<file path="src/rtl/control_sequencer.sv">
// Purpose: hardwired control sequencer issuing datapath strobes for fetch/decode/execute (T0..T6) with HALT.
// Latency: outputs are a Moore decode of the present state (and IR from T3 on); one state per clock.
// Backpressure: none; Stop is honoured only at instruction boundaries, HALT is left only through reset.
module control_sequencer (
    input  logic        Clock,
    input  logic        Clear_n,
    input  logic [31:0] IR,
    input  logic        Stop,
    output logic        PCout,
    output logic        MDRout,
    output logic        Zhighout,
    output logic        Zlowout,
    output logic        HIout,
    output logic        LOout,
    output logic        MARin,
    output logic        PCin,
    output logic        MDRin,
    output logic        IRin,
    output logic        Yin,
    output logic        Zin,
    output logic        HIin,
    output logic        LOin,
    output logic        IncPC,
    output logic        Read,
    output logic        Gra,
    output logic        Grb,
    output logic        Grc,
    output logic        Rin,
    output logic        Rout,
    output logic [4:0]  alu_op,
    output logic        Run
);

    typedef enum logic [3:0] {
        RESET_ST = 4'd0,
        T0       = 4'd1,
        T1       = 4'd2,
        T2       = 4'd3,
        T3       = 4'd4,
        T4       = 4'd5,
        T5       = 4'd6,
        T6       = 4'd7,
        HALT     = 4'd8
    } state_t;

    state_t r_state;
    state_t w_next;

    logic [4:0] w_opcode;
    logic       w_rtype;
    logic       w_muldiv;
    logic       w_halt_op;
    logic       w_unused_ir;

    // Register fields are consumed by the datapath through Gra/Grb/Grc; only the opcode matters here.
    assign w_opcode    = IR[31:27];
    assign w_unused_ir = ^IR[26:0];
    assign w_rtype     = (w_opcode >= 5'd3) && (w_opcode <= 5'd11);
    assign w_muldiv    = (w_opcode == 5'd14) || (w_opcode == 5'd15);
    assign w_halt_op   = (w_opcode == 5'd27);

    // State register; reset forces RESET_ST immediately so every decoded output drops at once.
    always_ff @(posedge Clock or negedge Clear_n) begin
        if (!Clear_n) begin
            r_state <= RESET_ST;
        end else begin
            r_state <= w_next;
        end
    end

    // Next-state and Moore output decode; every strobe defaults low and only the listed ones rise.
    always_comb begin
        PCout    = 1'b0;
        MDRout   = 1'b0;
        Zhighout = 1'b0;
        Zlowout  = 1'b0;
        HIout    = 1'b0;
        LOout    = 1'b0;
        MARin    = 1'b0;
        PCin     = 1'b0;
        MDRin    = 1'b0;
        IRin     = 1'b0;
        Yin      = 1'b0;
        Zin      = 1'b0;
        HIin     = 1'b0;
        LOin     = 1'b0;
        IncPC    = 1'b0;
        Read     = 1'b0;
        Gra      = 1'b0;
        Grb      = 1'b0;
        Grc      = 1'b0;
        Rin      = 1'b0;
        Rout     = 1'b0;
        alu_op   = 5'b00000;
        Run      = 1'b0;
        w_next   = r_state;
        case (r_state)
            RESET_ST: begin
                // Stop is deliberately ignored on the way out of reset.
                w_next = T0;
            end
            T0: begin
                Run    = 1'b1;
                PCout  = 1'b1;
                MARin  = 1'b1;
                IncPC  = 1'b1;
                Zin    = 1'b1;
                w_next = T1;
            end
            T1: begin
                Run     = 1'b1;
                Zlowout = 1'b1;
                PCin    = 1'b1;
                Read    = 1'b1;
                MDRin   = 1'b1;
                w_next  = T2;
            end
            T2: begin
                Run    = 1'b1;
                MDRout = 1'b1;
                IRin   = 1'b1;
                w_next = T3;
            end
            T3: begin
                Run = 1'b1;
                if (w_rtype || w_muldiv) begin
                    Grb    = 1'b1;
                    Rout   = 1'b1;
                    Yin    = 1'b1;
                    w_next = T4;
                end else if (w_halt_op) begin
                    w_next = HALT;
                end else begin
                    // nop and every unassigned opcode end the instruction here.
                    w_next = Stop ? HALT : T0;
                end
            end
            T4: begin
                Run    = 1'b1;
                Grc    = 1'b1;
                Rout   = 1'b1;
                Zin    = 1'b1;
                alu_op = w_opcode;
                w_next = T5;
            end
            T5: begin
                Run     = 1'b1;
                Zlowout = 1'b1;
                if (w_muldiv) begin
                    LOin   = 1'b1;
                    w_next = T6;
                end else begin
                    Gra    = 1'b1;
                    Rin    = 1'b1;
                    w_next = Stop ? HALT : T0;
                end
            end
            T6: begin
                Run      = 1'b1;
                Zhighout = 1'b1;
                HIin     = 1'b1;
                w_next   = Stop ? HALT : T0;
            end
            HALT: begin
                w_next = HALT;
            end
            default: begin
                w_next = RESET_ST;
            end
        endcase
    end

endmodule

</file>
<file path="config.mk">
export PLATFORM = ihp-sg13g2
export DESIGN_NAME = control_sequencer
export DESIGN_NICKNAME = d
export VERILOG_FILES = /design/src/rtl/control_sequencer.sv
export SDC_FILE = /design/constraint.sdc
export NUM_CORES = 1
export LEC_CHECK = 0
export BUFFER_PORTS_ARGS = -buffer_cell sg13g2_buf_2
export CAP_MARGIN = 20
export CORE_AREA = 18 18 81 84
export DETAILED_ROUTE_END_ITERATION = 16
export DIE_AREA = 0 0 99 102
export MAX_ROUTING_LAYER = Metal4
export REMOVE_ABC_BUFFERS = 1
export SYNTH_ARGS = -nofsm -noshare
export SYNTH_HDL_FRONTEND = slang
export SYNTH_SLANG_ARGS = --single-unit
</file>
<file path="constraint.sdc">
create_clock -name Clock -period 2.8 [get_ports Clock]
set_input_delay 0.28 -clock Clock [delete_from_list [all_inputs] [get_ports Clock]]
set_output_delay 0.28 -clock Clock [all_outputs]
set_load 0.01 [all_outputs]
</file>
==> results_dict.tcl, run 1 <==
set metrics [dict create \
    run_status "finished, final reports clean" \
    dieWidth_um 99 \
    powerDensity_nw_per_um2 368.5 \
    htreeDepth 1 \
    routed_via_density 5.432 \
    drc 0 \
    die_area_um2 10100 \
    core-area_um2 4010 \
    netSwitchingFraction_pct 40.37 \
    netlist_instances 68 \
    worstSetupPathType "reg -> out" \
    slew_viol_final 0 \
    p_int_uw 229.1 \
    fin_tns_setup_ns 0 \
    cts_buffers 3 \
    vias 516 \
    syn_area_um2 838.3 \
    cp.required_ns 2.52 \
    max-slew-margin-rel_pct 91.75 \
    seq_area_um2 196.0 \
    setup_violations 0 \
    worst_pin_slew_ns 0.2069 \
    synth_cell_type_count 26 \
    diodes 0 \
    grt_max_degree 9 \
    drive_gt1_share_pct 41.05 \
    cts_tree "done" \
    synth_ff_type "dfrbpq_1" \
    initial_core_util_pct 20.90 \
    post_cts_resized 0 \
    p_switching_uw 155.2 \
    clock_latency_ns 0.14 \
    cp-end-kind "primary output" \
    clock-root-buffer "buf_2" \
    min_period_over_period_pct 49.97 \
    final.setup.worst_slack_ns 1.401 \
    hold_path_class "in -> async" \
    synthTopCellsByArea "dfrbpq_1 (23%), buf_1 (8.7%), nor3_1 (8.7%)" \
    dpl.hpwl_mm 1.960 \
    rsz0062_at_grt "false" \
    fin_crit_ns 1.399 \
    p_clk_share_pct 9.1 \
    clockBufferDepth 2 \
    finalWirelength_mm 2.318 \
    grt_overflow 0 \
    cp_max_fo 6 \
    multi_input_area_um2 482.6 \
    drt_iter0_markers 57 \
    grt_pass1_vias 536 \
    maxCapViolations 0 \
    largest_reg_flops 4 \
    synth_area_per_cell_um2 12.33 \
    wire_per_inst_um 24.40 \
    portBuffers 32 \
    preCtsSetupSlack_ns 1.524 \
    top_register "r_state" \
    clkSinkCount 4 \
    clk_pin_slew_ns 0.03 \
    drv_fanout 0 \
    yosysWarnings 1 \
    synth_top_area_share_pct 23.38 \
    synth_common_cells "buf_1 (10), nor3_1 (8), o21ai_1 (6)" \
    nWellTaps 0 \
    num_rows 17 \
    grt_use_total_pct 4.377 \
    ys_ff_latch 4 \
    ant_nets 0 \
    fmax_mhz 714.7 \
    power_frac_comb_pct 57.8 \
    antenna_found_initial 0 \
    grt_pass1_wl_mm 3.477 \
    synth_seq_area_share_pct 23.38 \
    io_pins 62 \
    yosysMostFrequentCell "buf_1" \
    nNetsFinal 132 \
    cts_setup_buffers 0 \
    synth_top_area_cell "dfrbpq_1" \
    cts_hold_buf 0 \
    top_regs "r_state x4" \
    pwr-share-seq_pct 33.1 \
    fin_skew_ns 0.0002953 \
    ir_drop_v 0.0009080 \
    arrival_ns 1.12 \
    syn2layout_area_growth_pct 24.46 \
    die_h_um 102 \
    place_congestion 0.7203 \
    drt_first_pass_iters 3 \
    fill_cells 296 \
    p_leak_uw 0.1869 \
    start_kind "flop" \
    timing.final.hold_violations 0 \
]
metrics by stage:
step / utilization [%] / hold WS, ns / instance area [um2] / power [uW] / cells
after floorplan: - / 0.3193 / 704.0 / 240.4 / 57
after global placement: 25.34 / 0.4009 / 1016 / 346.7 / 92
after detailed placement: 25.34 / 0.4149 / 1016 / 351.1 / 92
after CTS: 26.02 / 0.3435 / 1043 / 387.1 / 95
after global routing: 26.02 / 0.3496 / 1043 / 413.5 / 95
final: 26.02 / 0.3433 / 1043 / 384.5 / 95
placed cells by master, fill, tap and decap left out, drive strengths merged:
cell     n
a21o     1
a21oi    1
and2     5
buf     38
dfrbpq   4
inv      2
nand2    5
nand2b   4
nand3    1
nand3b   2
nand4    1
nor2     6
nor2b    1
nor3     8
nor4     3
o21ai    6
or2      1
or3      2
or4      1
tielo    2
xnor2    1
metal layers:
layer   up-vias  routed length, um  global-route usage (%)  part of all wire (%)
Metal4        0                  0                       0                     0
Metal3        0               1227                   5.723                    53
Metal1      276                  -                       -                     -
Metal2      240               1091                   7.052                    47
Metal5        -                  0                       -                     0
power groups by stage:
stage | combinational [uW] | clock (uW) | sequential, uW
finish | 222 | 35.1 | 127
global route | 247 | 37.6 | 129
CTS | 225 | 35.7 | 127
detailed placement | 224 | 0 | 128
global placement | 220 | 0 | 127
floorplan | 106 | 0 | 134
worst paths after layout:
check | startpoint | endpoint | slack, ns | cells past startpoint
max | r_state[3] | Rout | 1.40 | 5
min | Clear_n | r_state[1] | 0.34 | 1
max reg2reg | r_state[3] | r_state[2] | 1.78 | 4
min reg2reg | r_state[3] | r_state[3] | 0.43 | 3
max in group asynchronous | Clear_n | r_state[0] | 2.44 | 1
min in group Clock | Stop | r_state[0] | 0.42 | 4
logic make-up after synthesis:
| family | Yosys count | synth area share [%] |
|---|---|---|
| AO/OA/AOI/OAI | 8 | 9.091 |
| XOR/XNOR | 1 | 1.732 |
| buffers and inverters | 14 | 18.18 |
| flip-flops | 4 | 23.38 |
| AND/OR/NAND/NOR | 40 | 46.75 |
| other | 1 | 0.8658 |
critical path, stage by stage (launching register included):
cell,delay [ns]
dfrbpq_1,0.22
nand2b_2,0.18
or3_1,0.18
nor4_2,0.18
or2_2,0.14
buf_2,0.08
area by class of cell:
type | instances | share of cell area, %
inverter | 2 | 1.043
sequential | 4 | 18.78
tie | 2 | 1.391
clock buffer | 3 | 2.609
multi-input combinational | 49 | 46.26
timing repair buffer | 35 | 29.91
No activity file was read; power rests on OpenSTA's default activity.
==> run 2, diff against run 1 <==
==> constraint.sdc (replaced) <==
create_clock -name Clock -period 1.1 [get_ports Clock]
set_input_delay 0.11 -clock Clock [delete_from_list [all_inputs] [get_ports Clock]]
set_output_delay 0.11 -clock Clock [all_outputs]
set_load 0.01 [all_outputs]
==> results_dict.tcl, run 2 (synthesized netlist as in run 1, its figures left out) <==
set metrics [dict create \
    timing.final.hold_violations 0 \
    cts_buffers 3 \
    max-slew-margin-rel_pct 91.95 \
    worst_pin_slew_ns 0.2019 \
    drt_iter0_markers 42 \
    multi_input_area_um2 493.5 \
    top_regs "r_state x4" \
    num_rows 17 \
    antenna_found_initial 0 \
    ant_nets 0 \
    seq_area_um2 199.6 \
    arrival_ns 0.95 \
    grt_max_degree 9 \
    clockBufferDepth 2 \
    fin_tns_setup_ns 0 \
    clk_pin_slew_ns 0.03 \
    slew_viol_final 0 \
    setup_violations 0 \
    die_h_um 102 \
    layout_commonest_cell "buf_2" \
    grt_overflow 0 \
    finalWirelength_mm 2.490 \
    fin_crit_ns 1.056 \
    portBuffers 32 \
    fin_skew_ns 0.002085 \
    report.power.total_uw 1032 \
    fill_cells 299 \
    clock-root-buffer "buf_2" \
    cp_max_fo 5 \
    cpMostUsedCell "buf_2" \
    nNetsFinal 136 \
    metal2_length_mm 1.263 \
    cpLargestDelayFamily "simple AND/OR/NAND/NOR gates" \
    cp-end-kind "primary output" \
    routed_via_density 5.434 \
    worstSetupPathType "reg -> out" \
    min_period_over_period_pct 95.96 \
    clock_latency_ns 0.14 \
    top_register "r_state" \
    drv_fanout 0 \
    largest_reg_flops 4 \
    hold_path_class "in -> async" \
    place_congestion 0.7032 \
    nWellTaps 0 \
    layout_common_cells "buf_2 (37), nor3_1 (7), o21ai_1 (6)" \
    clkSinkCount 4 \
    initial_core_util_pct 20.90 \
    dr_wl_metal3_mm 1.217 \
    p_leak_uw 0.1847 \
    grt_pass1_wl_mm 4.068 \
    cp.required_ns 0.99 \
    drt_first_pass_iters 4 \
    die_area_um2 10100 \
    path_cells "nand2b_2 -> or3_1 -> nor4_2 -> buf_2 -> buf_2" \
    critPathSlowestCell "dfrbpq_2" \
    grt_use_total_pct 5.011 \
    cpPeakStageDelay_ns 0.20 \
    vias 538 \
    io_pins 62 \
    dieWidth_um 99 \
    path_buf_inv 2 \
    wire_per_inst_um 25.15 \
    metal4_length_um 9 \
    grt_pass1_vias 589 \
    diodes 0 \
    cts_tree "done" \
    powerDensity_nw_per_um2 946.4 \
    drive_gt1_share_pct 45.45 \
    core-area_um2 4010 \
    ir_drop_v 0.003121 \
    start_kind "flop" \
    maxCapViolations 0 \
    drc 0 \
    fmax_mhz 947.4 \
    dpl.hpwl_mm 2.043 \
    run_status "finished, final reports clean" \
    syn2layout_area_growth_pct 30.09 \
    htreeDepth 1 \
]
-- run 2: metal layers --
layer	share of wire (%)	global-route usage [%]
Metal3	49	6.057
Metal5	0	-
Metal4	0.36	0
Metal2	51	8.698
-- run 2: timing repair --
item / CTS / global route
setup buffers: 1 / 1
gates resized for setup: 1 / 5
hold buffers: 0 / 0
pin swaps: 0 / 2
setup endpoints to repair: 3 / 15
-- run 2: area by class of cell --
class | count | share of cell area, %
repair buffers | 39 | 31.61
tie cells | 2 | 1.331
flip-flops and latches | 4 | 18.30
multi-input cells | 49 | 45.26
inverters | 2 | 0.9983
clock buffers | 3 | 2.496
-- run 2: metrics by stage --
stage	util [%]	worst slack, ns	hold slack, ns	instance area, um2	std cells
4_1_cts	26.61	0.02023	0.1686	1067	98
3_3_place_gp	25.70	0.09005	0.3096	1031	94
5_1_grt	27.19	-0.002178	0.1651	1090	99
3_5_place_dp	25.70	0.08081	0.3119	1031	94
2_1_floorplan	-	0.06741	0.2070	704.0	57
6_report	27.19	0.04449	0.1722	1090	99
-- run 2: final timing paths --
kind                              end  slack [ns]       start  depth (start not counted)
max in group asynchronous  r_state[2]        0.91     Clear_n                          1
setup / recovery                  Grb        0.04  r_state[3]                          5
hold / removal             r_state[1]        0.17     Clear_n                          1
setup reg to reg           r_state[2]        0.11  r_state[3]                          6
min in group Clock         r_state[0]        0.26        Stop                          4
hold reg to reg            r_state[0]        0.38  r_state[3]                          3
-- run 2: worst reg2reg max path: stages (launching register included) --
cell and delay, ns:
dfrbpq_2 0.20, nand2b_2 0.12, or3_1 0.16, nor4_2 0.12, buf_2 0.13, buf_1 0.07, or4_1 0.08
-- run 2: report_power, final --
part / total, uW / internal (uW) / switching (uW)
clock: 91.8 / 53.2 / 38.4
combinational: 597 / 263 / 334
sequential: 343 / 290 / 53.5
==> run 3, diff against run 2 <==
--- a/config.mk
+++ b/config.mk
@@ -7,9 +7,10 @@
 export LEC_CHECK = 0
 export BUFFER_PORTS_ARGS = -buffer_cell sg13g2_buf_2
 export CAP_MARGIN = 20
-export CORE_AREA = 18 18 81 84
+export CORE_AREA = 25 25 88 91
 export DETAILED_ROUTE_END_ITERATION = 16
-export DIE_AREA = 0 0 99 102
+export DIE_AREA = 0 0 113 116
+export GPL_TIMING_DRIVEN = 0
 export MAX_ROUTING_LAYER = Metal4
 export REMOVE_ABC_BUFFERS = 1
 export SYNTH_ARGS = -nofsm -noshare
==> results_dict.tcl, run 3 (synthesized netlist as in run 1, its figures left out) <==
set metrics [dict create \
    rsz0062_at_grt "true" \
    largest_reg_flops 4 \
    cts_tree "done" \
    wire_per_inst_um 25.39 \
    fin_skew_ns 0.0004517 \
    worst_pin_slew_ns 0.1854 \
    min_period_over_period_pct 99.91 \
    fin_area_um2 1205 \
    grt_overflow 0 \
    syn2layout_area_growth_pct 43.72 \
    diodes 0 \
    ir_drop_v 0.002416 \
    path_cells "buf_2 -> or3_1 -> nor4_2 -> buf_2 -> buf_2" \
    cp_max_fo 8 \
    r2r_slack_ns 0.09 \
    hold_path_class "in -> async" \
    drt_first_pass_iters 3 \
    timing.final.hold_violations 0 \
    ant_nets 0 \
    antenna_found_initial 0 \
    fmax_mhz 909.9 \
    clock-root-buffer "buf_2" \
    cp-end-kind "primary output" \
    setup_violations 0 \
    grt_use_total_pct 4.050 \
    layout_commonest_cell "buf_2" \
    metal4_length_um 10 \
    cpPeakStageDelay_ns 0.19 \
    die_area_um2 13110 \
    report.power.total_uw 1109 \
    grt_pass1_vias 596 \
    run_status "finished, final reports clean" \
    grt_pass1_wl_mm 4.190 \
    routed_via_density 5.174 \
    die_h_um 116 \
    clock_latency_ns 0.14 \
    cts_buffers 3 \
    top_register "r_state" \
    cts_hold_buf 0 \
    metal2_length_mm 1.313 \
    slew_viol_final 0 \
    fin_crit_ns 1.099 \
    grt_max_degree 9 \
    start_kind "flop" \
    arrival_ns 0.99 \
    clkSinkCount 4 \
    drive_gt1_share_pct 43.12 \
    worstSetupPathType "reg -> out" \
    cpMostUsedCell "buf_2" \
    core-area_um2 4010 \
    num_rows 17 \
    top_regs "r_state x4" \
    fin_hold_ws_ns 0.1693 \
    drt_iter0_markers 90 \
    clockBufferDepth 2 \
    nWellTaps 0 \
    dr_wl_metal3_mm 1.443 \
    drc 0 \
    max-slew-margin-rel_pct 92.61 \
    maxCapViolations 0 \
    cp.required_ns 0.99 \
    initial_core_util_pct 20.90 \
    dpl.hpwl_mm 2.215 \
    dieWidth_um 113 \
    clk_pin_slew_ns 0.03 \
    p_leak_uw 0.1792 \
    drv_fanout 0 \
    finalWirelength_mm 2.768 \
    place_congestion 0.7095 \
    place_area_um2 1016 \
    powerDensity_nw_per_um2 920.4 \
    portBuffers 32 \
    layout_common_cells "buf_2 (36), buf_1 (14), nor3_1 (7)" \
    vias 564 \
    io_pins 62 \
    nNetsFinal 146 \
    critPathSlowestCell "dfrbpq_1" \
    htreeDepth 1 \
]
run 3: changes by cell type in the layout (fill, tap and decap cells not counted):
cell / delta
nor4_1: -1
buf_8: +2
buf_2: -1
nor4_2: +1
buf_1: +9
run 3: metal layers:
| layer | global-route usage (%) | up-vias | part of all wire [%] |
|---|---|---|---|
| Metal5 | - | - | 0 |
| Metal4 | 0 | 0 | 0.36 |
| Metal3 | 5.151 | 4 | 52 |
| Metal2 | 6.716 | 256 | 47 |
| Metal1 | - | 304 | - |
run 3: final timing paths:
| path | from | endpoint | cells past startpoint |
|---|---|---|---|
| setup / recovery | r_state[0] | Grb | 5 |
| hold / removal | Clear_n | r_state[3] | 1 |
| setup reg to reg | r_state[2] | r_state[2] | 7 |
| hold reg to reg | r_state[0] | r_state[3] | 2 |
| max in group asynchronous | Clear_n | r_state[1] | 1 |
| min in group Clock | Stop | r_state[0] | 4 |
run 3: worst max-delay path: cells and delay by family (launching register included):
family                 cells  cell delay, ns
buffers and inverters      3            0.34
and+or+nand+nor            2            0.33
DFF                        1            0.19
run 3: layout make-up:
class                   instances  area [um2]
multi-input cells              49       504.4
tie cells                       2       14.52
fillers                       291        2805
clock buffers                   3       27.22
inverters                       2       10.89
flip-flops and latches          4       199.6
repair buffers                 49       448.2
run 3: what timing repair did:
| action | CTS | global route |
|---|---|---|
| pin swaps | 3 | 4 |
| endpoints found under the setup margin | 11 | 19 |
| setup buffers | 8 | 7 |
| resized for setup | 9 | 4 |
run 3: power by group:
part | switching [uW] | internal [uW] | total [uW]
logic | 369 | 320 | 688
registers | 42.3 | 288 | 331
clock network | 36.6 | 53.1 | 89.9
total | 447 | 661 | 1110
run 3: per-stage QoR:
stage          setup TNS [ns]  cells  worst slack (ns)  utilization [%]
2_1_floorplan               0     57           0.06741                -
3_3_place_gp         -0.02840     89          -0.02840            24.80
3_5_place_dp          -0.2940     92           -0.1286            25.34
4_1_cts               -0.4857    103          -0.09510            29.14
5_1_grt               -0.5419    109          -0.09390            30.05
6_report                    0    109         0.0009505            30.05
